`src/rtl/bm_sched_pkg.sv`:
```
// rtl/bm_sched_pkg.sv - shared types and constants for the block-matching frame scheduler
package bm_sched_pkg;

  typedef enum logic [1:0] {
    SCH_IDLE     = 2'd0,
    SCH_DISPATCH = 2'd1,
    SCH_DRAIN    = 2'd2,
    SCH_DONE     = 2'd3
  } sched_state_t;

  // Rows per band; the engines use the same value to turn a band index into a row range.
  localparam int BAND_ROWS = 16;

endpackage

```
`src/rtl/bm_engine_picker.sv`:
```
// rtl/bm_engine_picker.sv - engine busy tracking and lowest-free-engine grant
module bm_engine_picker
  import bm_sched_pkg::*;
#(
  parameter int NUM_ENGINES = 2
) (
  input  logic                   clk,
  input  logic                   reset_n,
  input  logic [NUM_ENGINES-1:0] set_i,
  input  logic [NUM_ENGINES-1:0] done_i,
  output logic [NUM_ENGINES-1:0] grant_o,
  output logic                   any_busy_o,
  output logic                   any_free_o,
  output logic                   stray_done_o
);

  logic [NUM_ENGINES-1:0] busy_q;
  logic [NUM_ENGINES-1:0] busy_d;

  // Done clears, dispatch sets; set only ever targets a free engine so the two never collide.
  always_comb begin
    busy_d = (busy_q & ~done_i) | set_i;
  end

  // Busy flag register.
  always_ff @(posedge clk or negedge reset_n) begin
    if (!reset_n) begin
      busy_q <= '0;
    end else begin
      busy_q <= busy_d;
    end
  end

  // One-hot grant of the lowest-index free engine, scanning downward so the lowest wins.
  always_comb begin
    grant_o = '0;
    for (int i = NUM_ENGINES - 1; i >= 0; i--) begin
      if (!busy_q[i]) begin
        grant_o    = '0;
        grant_o[i] = 1'b1;
      end
    end
  end

  assign any_busy_o   = |busy_q;
  assign any_free_o   = ~&busy_q;
  assign stray_done_o = |(done_i & ~busy_q);

endmodule

```
`src/rtl/bm_frame_scheduler.sv`:
```
// rtl/bm_frame_scheduler.sv - frame detection and band dispatch to block-matching engines
module bm_frame_scheduler
  import bm_sched_pkg::*;
#(
  parameter int NUM_ENGINES = 2,
  parameter int NUM_BANDS   = 30,
  parameter int IMG_W       = 4,
  localparam int BAND_W     = (NUM_BANDS > 1) ? $clog2(NUM_BANDS) : 1
) (
  input  logic                   clk,
  input  logic                   reset_n,
  input  logic [IMG_W-1:0]       image_number,
  output logic                   bm_idle,
  output logic                   bm_working_buf,
  output logic [NUM_ENGINES-1:0] job_start,
  output logic [BAND_W-1:0]      job_band,
  output logic                   job_buf,
  input  logic [NUM_ENGINES-1:0] job_done,
  output logic                   frame_done,
  output logic [IMG_W-1:0]       frames_done,
  output logic                   overrun,
  output logic                   proto_err
);

  localparam logic [BAND_W-1:0] LAST_BAND = BAND_W'(NUM_BANDS - 1);

  sched_state_t           state_q, state_d;
  logic [IMG_W-1:0]       seen_img_q, seen_img_d;
  logic                   work_buf_q, work_buf_d;
  logic                   bm_idle_q, bm_idle_d;
  logic [BAND_W-1:0]      next_band_q, next_band_d;
  logic [NUM_ENGINES-1:0] job_start_q, job_start_d;
  logic [BAND_W-1:0]      job_band_q, job_band_d;
  logic                   job_buf_q, job_buf_d;
  logic                   frame_done_q, frame_done_d;
  logic [IMG_W-1:0]       frames_done_q, frames_done_d;
  logic                   overrun_q, overrun_d;
  logic                   proto_err_q, proto_err_d;

  logic [NUM_ENGINES-1:0] grant;
  logic [NUM_ENGINES-1:0] set_engines;
  logic                   any_busy;
  logic                   any_free;
  logic                   stray_done;
  logic                   pending;
  logic [IMG_W-1:0]       img_delta;

  assign pending     = (image_number != seen_img_q);
  assign img_delta   = image_number - seen_img_q;
  assign set_engines = ((state_q == SCH_DISPATCH) && any_free) ? grant : '0;

  bm_engine_picker #(
    .NUM_ENGINES (NUM_ENGINES)
  ) u_picker (
    .clk          (clk),
    .reset_n      (reset_n),
    .set_i        (set_engines),
    .done_i       (job_done),
    .grant_o      (grant),
    .any_busy_o   (any_busy),
    .any_free_o   (any_free),
    .stray_done_o (stray_done)
  );

  // Next-state and registered-output decode for the frame sequencing FSM.
  always_comb begin
    state_d       = state_q;
    seen_img_d    = seen_img_q;
    work_buf_d    = work_buf_q;
    bm_idle_d     = bm_idle_q;
    next_band_d   = next_band_q;
    job_start_d   = '0;
    job_band_d    = job_band_q;
    job_buf_d     = job_buf_q;
    frame_done_d  = 1'b0;
    frames_done_d = frames_done_q;
    overrun_d     = overrun_q;
    proto_err_d   = proto_err_q | stray_done;

    case (state_q)
      SCH_IDLE: begin
        if (pending) begin
          // The writer fills buffer 0 first, so the just-completed buffer is the opposite of the count's LSB.
          seen_img_d  = image_number;
          work_buf_d  = ~image_number[0];
          next_band_d = '0;
          bm_idle_d   = 1'b0;
          state_d     = SCH_DISPATCH;
          if (img_delta > IMG_W'(1)) begin
            overrun_d = 1'b1;
          end
        end
      end
      SCH_DISPATCH: begin
        if (any_free) begin
          job_start_d = grant;
          job_band_d  = next_band_q;
          job_buf_d   = work_buf_q;
          if (next_band_q == LAST_BAND) begin
            state_d = SCH_DRAIN;
          end else begin
            next_band_d = next_band_q + 1'b1;
          end
        end
      end
      SCH_DRAIN: begin
        if (!any_busy) begin
          state_d = SCH_DONE;
        end
      end
      SCH_DONE: begin
        frame_done_d  = 1'b1;
        frames_done_d = frames_done_q + 1'b1;
        bm_idle_d     = 1'b1;
        state_d       = SCH_IDLE;
      end
      default: begin
        state_d = SCH_IDLE;
      end
    endcase
  end

  // State and output registers; reset abandons any frame in flight.
  always_ff @(posedge clk or negedge reset_n) begin
    if (!reset_n) begin
      state_q       <= SCH_IDLE;
      seen_img_q    <= '0;
      work_buf_q    <= 1'b0;
      bm_idle_q     <= 1'b1;
      next_band_q   <= '0;
      job_start_q   <= '0;
      job_band_q    <= '0;
      job_buf_q     <= 1'b0;
      frame_done_q  <= 1'b0;
      frames_done_q <= '0;
      overrun_q     <= 1'b0;
      proto_err_q   <= 1'b0;
    end else begin
      state_q       <= state_d;
      seen_img_q    <= seen_img_d;
      work_buf_q    <= work_buf_d;
      bm_idle_q     <= bm_idle_d;
      next_band_q   <= next_band_d;
      job_start_q   <= job_start_d;
      job_band_q    <= job_band_d;
      job_buf_q     <= job_buf_d;
      frame_done_q  <= frame_done_d;
      frames_done_q <= frames_done_d;
      overrun_q     <= overrun_d;
      proto_err_q   <= proto_err_d;
    end
  end

  assign bm_idle        = bm_idle_q;
  assign bm_working_buf = work_buf_q;
  assign job_start      = job_start_q;
  assign job_band       = job_band_q;
  assign job_buf        = job_buf_q;
  assign frame_done     = frame_done_q;
  assign frames_done    = frames_done_q;
  assign overrun        = overrun_q;
  assign proto_err      = proto_err_q;

endmodule

```
`config.mk`:
```
export PLATFORM = asap7
export DESIGN_NAME = bm_frame_scheduler
export DESIGN_NICKNAME = d
export VERILOG_FILES = /design/src/rtl/bm_sched_pkg.sv /design/src/rtl/bm_engine_picker.sv /design/src/rtl/bm_frame_scheduler.sv
export SDC_FILE = /design/constraint.sdc
export NUM_CORES = 1
export LEC_CHECK = 0
export ABC_AREA = 1
export BUFFER_PORTS_ARGS = -buffer_cell BUFx2_ASAP7_75t_R
export CORE_MARGIN = 2.5
export CORE_UTILIZATION = 55
export CORNER = TC
export DETAILED_ROUTE_END_ITERATION = 16
export PLACE_DENSITY = 0.79
export SLEW_MARGIN = 20
export SYNTH_ARGS = -nofsm -noshare
export SYNTH_HDL_FRONTEND = slang
export SYNTH_HIERARCHICAL = 1
export SYNTH_MINIMUM_KEEP_SIZE = 0
export SYNTH_SLANG_ARGS = --single-unit
```
`constraint.sdc`:
```
# times in ps, capacitances in fF
create_clock -name clk -period 690 [get_ports clk]
set_clock_uncertainty 15 [all_clocks]
set_input_delay 103.5 -clock clk [delete_from_list [all_inputs] [get_ports clk]]
set_output_delay 103.5 -clock clk [all_outputs]
set_load 5 [all_outputs]
```
==> impl_metrics.env, run 1 <==
export IMPL_status="complete, no violations"
export IMPL_wl_per_cell_um=1.35
export IMPL_port_buffers=24
export IMPL_hp_class="reg -> reg"
export IMPL_grt_total_usage=0.0371
export IMPL_via_per_inst=5.34
export IMPL_fin_crit_sh=0.415
export IMPL_ys_top_cells_by_area="DFFASRHQNx1 44%, NAND2x1 7.1%, NOR2x1 6.7%"
export IMPL_hold_start="overrun"
export IMPL_crit_type="reg -> out"
export IMPL_hold_ws_ps=40.1
export IMPL_finalHoldViolations=0
export IMPL_finalSetupViolCount=0
export IMPL_cp_end_kind="output port"
export IMPL_cts_buffer_depth=2
export IMPL_die_area_um2=141
export IMPL_num_vias=1550
export IMPL_drv_cap=0
export IMPL_hold_depth=1
export IMPL_synth_most_common_cell="INVx1"
export IMPL_reg2reg_from="u_picker/busy_q[0]"
export IMPL_fmax_mhz=3490
export IMPL_syn_area_um2=26.0
export IMPL_synthCells=187
export IMPL_async_flop_share=1.00
export IMPL_ctsHoldBuffers=0
export IMPL_die_h_um=11.9
export IMPL_cts_resized=0
export IMPL_min_period_ps=286
export IMPL_initialDrtViolationCount=40
export IMPL_drv_slew=0
export IMPL_grt_pass1_wl_um=668
export IMPL_cts_root_buffer="BUFx2"
export IMPL_nNetsFinal=250
export IMPL_ys_ff_latch=30
export IMPL_clock_sinks=30
export IMPL_reg2reg_depth=4
export IMPL_cpPeakStageDelay_ps=74
export IMPL_drtAntennaViolNets=0
export IMPL_required_ps=572
export IMPL_ys_seq_area_frac=0.437
export IMPL_clock_latency_ps=50
export IMPL_clk_pin_slew_ps=29
export IMPL_htreeDepth=2
export IMPL_worst_pin_slew_ps=133
export IMPL_ir_drop_mv=1.56
export IMPL_design_area_um2=30.6
export IMPL_drc=0
export IMPL_die_w_um=11.9
export IMPL_place_area_um2=29.8
export IMPL_dp_hpwl_um=319
export IMPL_fin_ws_ps=404
export IMPL_fin_cells=290
export IMPL_rsz0062_at_grt="no"
export IMPL_grt_pass1_vias=1483
export IMPL_fp_row_count=24
export IMPL_cts_tree="done"
export IMPL_rr_endpoint="job_band[0]"
export IMPL_place_congestion=0.513
export IMPL_critPathLaunchType="flop"
export IMPL_area_growth_pct=17.9
export IMPL_io_pin_count=25
export IMPL_dpl_cell_count=282
export IMPL_cp_max_fo=3
export IMPL_core_um2=44.1
export IMPL_post_cts_repair_setup_buffers=0
export IMPL_max_slew_margin_rel=0.586
export IMPL_rrSetupSlack_ps=408
export IMPL_antenna_cells=0
export IMPL_cts_made_buffers=5
export IMPL_place_ws_ps=376
export IMPL_hold_end="overrun"
export IMPL_yosysUniqueCellTypes=29
export IMPL_power_leakage_nw=20.1
export IMPL_finish_utilization=0.695
export IMPL_synth_top_area_cell="DFFASRHQNx1"
export IMPL_yosysWarnings=33
export IMPL_start_util=0.590
export IMPL_avgSynthCellArea_um2=0.139
export IMPL_crit_chain="INVx1 -> BUFx2"
export IMPL_cp_slowest_cell="DFFASRHQNx1"
export IMPL_grt_max_degree=31
export IMPL_tns_ps=0
export IMPL_firstDrtPassIters=4
export IMPL_power_density_nw_per_um2=8970
export IMPL_cp_data_arrival_time_ps=168
export IMPL_wl_um=391
export IMPL_p_total_uw=275
export IMPL_synth_ff_type="DFFASRHQNx1"
export IMPL_overflow=0
export IMPL_yosys_top_cells_count="35 x INVx1, 30 x DFFASRHQNx1, 21 x NAND2x1"
export IMPL_drive_gt1_frac=0.273
export IMPL_yosys_area_top_type_share=0.437
-- routing by layer --
metal,vias to the layer above,track usage,share of wire,routed length (um)
M1,642,-,-,-
M2,826,0.0861,0.43,167
M3,69,0.0636,0.43,168
M4,13,0.0191,0.097,38
M5,0,0.0139,0.041,16
M6,0,0,0,0
M7,-,0,0,0
-- placed cells by master (no fill, tap or decap), drive strengths merged --
cell type	Yosys	final
NAND2	25	25
AND3	7	7
NAND3	4	4
NOR2	24	24
OA21	5	5
TIEHI	2	30
FA	1	1
INV	38	38
OAI21	11	11
OAI22	1	1
OR2	2	2
AOI21	8	8
NOR3	1	1
AND2	4	4
AO21	9	9
BUF	5	32
AOI22	2	2
XNOR2	1	1
DFFASRHQN	30	30
XOR2	7	7
-- how the worst max path moves through the flow --
stage                        from             end  cells after the start
5_1_grt        u_picker/busy_q[0]     job_band[0]                      4
6_report           frames_done[1]  frames_done[1]                      2
2_1_floorplan     image_number[1]         overrun                      7
3_5_place_dp      image_number[2]   seen_img_q[0]                      8
3_3_place_gp      image_number[2]  next_band_q[0]                      8
4_1_cts            frames_done[1]  frames_done[1]                      2
-- area by class of cell --
class / count / area, um^2
Fill cell: 265 / 13.4
Multi-Input combinational cell: 112 / 12.3
Inverter: 38 / 1.72
Tie cell: 30 / 1.31
Clock buffer: 8 / 0.816
Tap cell: 48 / 1.40
Timing Repair Buffer: 24 / 1.75
Sequential cell: 30 / 11.4
-- report_power, final --
part	switching [mW]	internal (mW)	total, mW
Sequential	0.0203	0.0726	0.0928
Clock	0.0167	0.0196	0.0363
Combinational	0.0869	0.0588	0.146
-- worst max-delay path, delay by kind of cell, from the launching register on --
family                 cells  cell delay (ps)
buffers and inverters      2               43
DFF                        1               74
-- state kept, by name, indices dropped and copies added, names as in the netlist --
register	count
bm_idle	1
bm_working_buf	1
frame_done	1
frames_done	4
job_band	5
job_buf	1
job_start	2
next_band_q	5
overrun	1
proto_err	1
seen_img_q	4
state_q	2
u_picker/busy_q	2
-- logic make-up after synthesis --
group                      share of synthesized area
and+or+nand+nor                                0.261
DFF                                            0.437
other                                        0.00337
adders and majority gates                    0.00785
AOI/OAI and AO/OA                              0.154
xor gates and xnor gates                      0.0494
buffers and inverters                         0.0869
(Power assumes the default switching activity.)
==> run 2: changes to the inputs <==
- ABC_AREA: 1 -> 0
- clock period: 690 -> 270 ps (I/O delays scaled with it)
==> impl_metrics.env, run 2 <==
export IMPL_status="complete, no violations"
export IMPL_drive_gt1_frac=0.381
export IMPL_hold_end="u_picker/busy_q[0]"
export IMPL_power_leakage_nw=20.0
export IMPL_required_ps=289
export IMPL_final_cell_mix="34 x BUFx2, 30 x INVx1, 30 x DFFASRHQNx1, 30 x TIEHIx1, 15 x BUFx3"
export IMPL_die_h_um=11.6
export IMPL_grt_pass1_wl_um=731
export IMPL_ys_ff_latch=30
export IMPL_ys_top_cells_by_area="DFFASRHQNx1 48%, INVx1 5.5%, OA21x2 4.7%"
export IMPL_die_w_um=11.6
export IMPL_start_util=0.586
export IMPL_area_growth_pct=26.7
export IMPL_yosys_top_cells_count="30 x DFFASRHQNx1, 30 x INVx1, 11 x NAND2x1, 11 x OA21x2, 7 x XNOR2x2"
export IMPL_drv_slew=0
export IMPL_ys_seq_area_frac=0.478
export IMPL_power_density_nw_per_um2=27800
export IMPL_io_pin_count=25
export IMPL_clock_sinks=30
export IMPL_hold_start="job_done[0]"
export IMPL_drv_cap=0
export IMPL_clock_latency_ps=50
export IMPL_grt_pass1_vias=1594
export IMPL_yosysUniqueCellTypes=37
export IMPL_reg2reg_depth=5
export IMPL_critPathLaunchType="flop"
export IMPL_overflow=0
export IMPL_synth_top_area_cell="DFFASRHQNx1"
export IMPL_finalSetupViolCount=0
export IMPL_tns_ps=0
export IMPL_port_buffers=24
export IMPL_wl_um=441
export IMPL_async_flop_share=1.00
export IMPL_place_congestion=0.504
export IMPL_firstDrtPassIters=2
export IMPL_cp_data_arrival_time_ps=277
export IMPL_num_vias=1643
export IMPL_fp_row_count=23
export IMPL_p_total_uw=838
export IMPL_ir_drop_mv=9.33
export IMPL_die_area_um2=134
export IMPL_rrSetupSlack_ps=12
export IMPL_yosys_area_top_type_share=0.478
export IMPL_clk_pin_slew_ps=28
export IMPL_min_period_ps=258
export IMPL_nNetsFinal=244
export IMPL_reg2reg_from="seen_img_q[0]"
export IMPL_rsz0062_at_grt="no"
export IMPL_yosysWarnings=33
export IMPL_drtAntennaViolNets=0
export IMPL_cts_tree="done"
export IMPL_initialDrtViolationCount=25
export IMPL_synthCells=161
export IMPL_grt_max_degree=31
export IMPL_crit_type="reg -> reg"
export IMPL_cp_max_fo=3
export IMPL_avgSynthCellArea_um2=0.148
export IMPL_finalHoldViolations=0
export IMPL_dp_hpwl_um=355
export IMPL_via_per_inst=5.83
export IMPL_htreeDepth=2
export IMPL_fmax_mhz=3870
export IMPL_antenna_cells=0
export IMPL_worst_pin_slew_ps=131
export IMPL_hold_depth=3
export IMPL_drc=0
export IMPL_rr_endpoint="next_band_q[4]"
export IMPL_cts_buffer_depth=2
export IMPL_cts_made_buffers=5
export IMPL_grt_total_usage=0.0418
export IMPL_layout_commonest_cell="BUFx2"
export IMPL_core_um2=40.6
export IMPL_synth_ff_type="DFFASRHQNx1"
export IMPL_cp_end_kind="flop"
export IMPL_wl_per_cell_um=1.56
export IMPL_fin_crit_sh=0.957
export IMPL_syn_area_um2=23.8
export IMPL_cts_root_buffer="BUFx2"
export IMPL_hp_class="in -> reg"
export IMPL_max_slew_margin_rel=0.591
==> run 2: cell types whose count changed after synthesis, sizes merged, moves of 3 or more <==
cell	change
NAND2	-13
OA21	+6
OR4	+4
AOI21	-4
NOR2	-19
OR5	+4
OAI21	-9
XOR2	-3
XNOR2	+8
INV	-7
OR3	+4
NAND3	-3
==> run 2: final cells by class <==
| class | count | area, um^2 |
|---|---|---|
| Timing Repair Buffer | 43 | 3.35 |
| Multi-Input combinational cell | 94 | 10.6 |
| Inverter | 31 | 1.37 |
| Tap cell | 46 | 1.34 |
| Sequential cell | 30 | 11.4 |
| Fill cell | 214 | 10.5 |
| Tie cell | 30 | 1.31 |
| Clock buffer | 8 | 0.816 |
==> run 2: worst max-delay path by stage <==
stage	startpoint	end
CTS	seen_img_q[0]	overrun
finish	seen_img_q[0]	next_band_q[4]
floorplan	u_picker/busy_q[0]	u_picker/busy_q[1]
global placement	seen_img_q[0]	overrun
global route	seen_img_q[0]	next_band_q[4]
detailed placement	seen_img_q[0]	overrun
==> run 2: stage by stage <==
stage | instance area [um^2] | util | setup WS [ps] | std cells | hold WS (ps)
3_3_place_gp | 28.9 | 0.713 | 14.0 | 269 | 39.8
2_1_floorplan | 25.0 | - | 2.84 | 189 | -1.17
5_1_grt | 30.1 | 0.742 | 5.98 | 282 | 0.298
6_report | 30.1 | 0.742 | 11.6 | 282 | 2.12
3_5_place_dp | 28.9 | 0.713 | 9.91 | 269 | 40.6
4_1_cts | 30.0 | 0.738 | 3.15 | 280 | 0.108
==> run 2: cell families (layout without fill, tap and decap cells) <==
family	count (synthesis)	in the layout	share of synthesized area
buffers and inverters	35	82	0.0742
DFF	30	30	0.478
other	2	30	0.00368
xor gates and xnor gates	13	13	0.0889
and+or+nand+nor	48	48	0.193
AOI/OAI and AO/OA	32	32	0.153
adders and majority gates	1	1	0.00858
==> run 2: critical path, stage by stage, from the launching register on <==
cell	delay, ps
DFFASRHQNx1	74
BUFx3	30
XOR2x2	32
AND5x1	42
OR5x1	25
AND3x1	24
==> run 2: per-layer routing <==
metal / GRT usage / vias up / wire (um)
M7: 0 / - / 0
M6: 0 / 0 / 0
M5: 0.0124 / 0 / 13
M4: 0.0231 / 19 / 47
M3: 0.0907 / 89 / 233
M2: 0.0768 / 897 / 146
M1: - / 638 / -
==> run 2: repair_timing <==
| action | in CTS | in global routing |
|---|---|---|
| gates resized for setup | 0 | 0 |
| endpoints found under the setup margin | 0 | 3 |
| hold endpoints to repair | 30 | 1 |
| hold buffers | 3 | 1 |
| setup buffers | 0 | 1 |
==> run 2: power by group <==
part | switching (mW) | internal [mW]
sequential | 0.0427 | 0.217
clock | 0.0438 | 0.0501
combinational | 0.248 | 0.236
total | 0.335 | 0.503
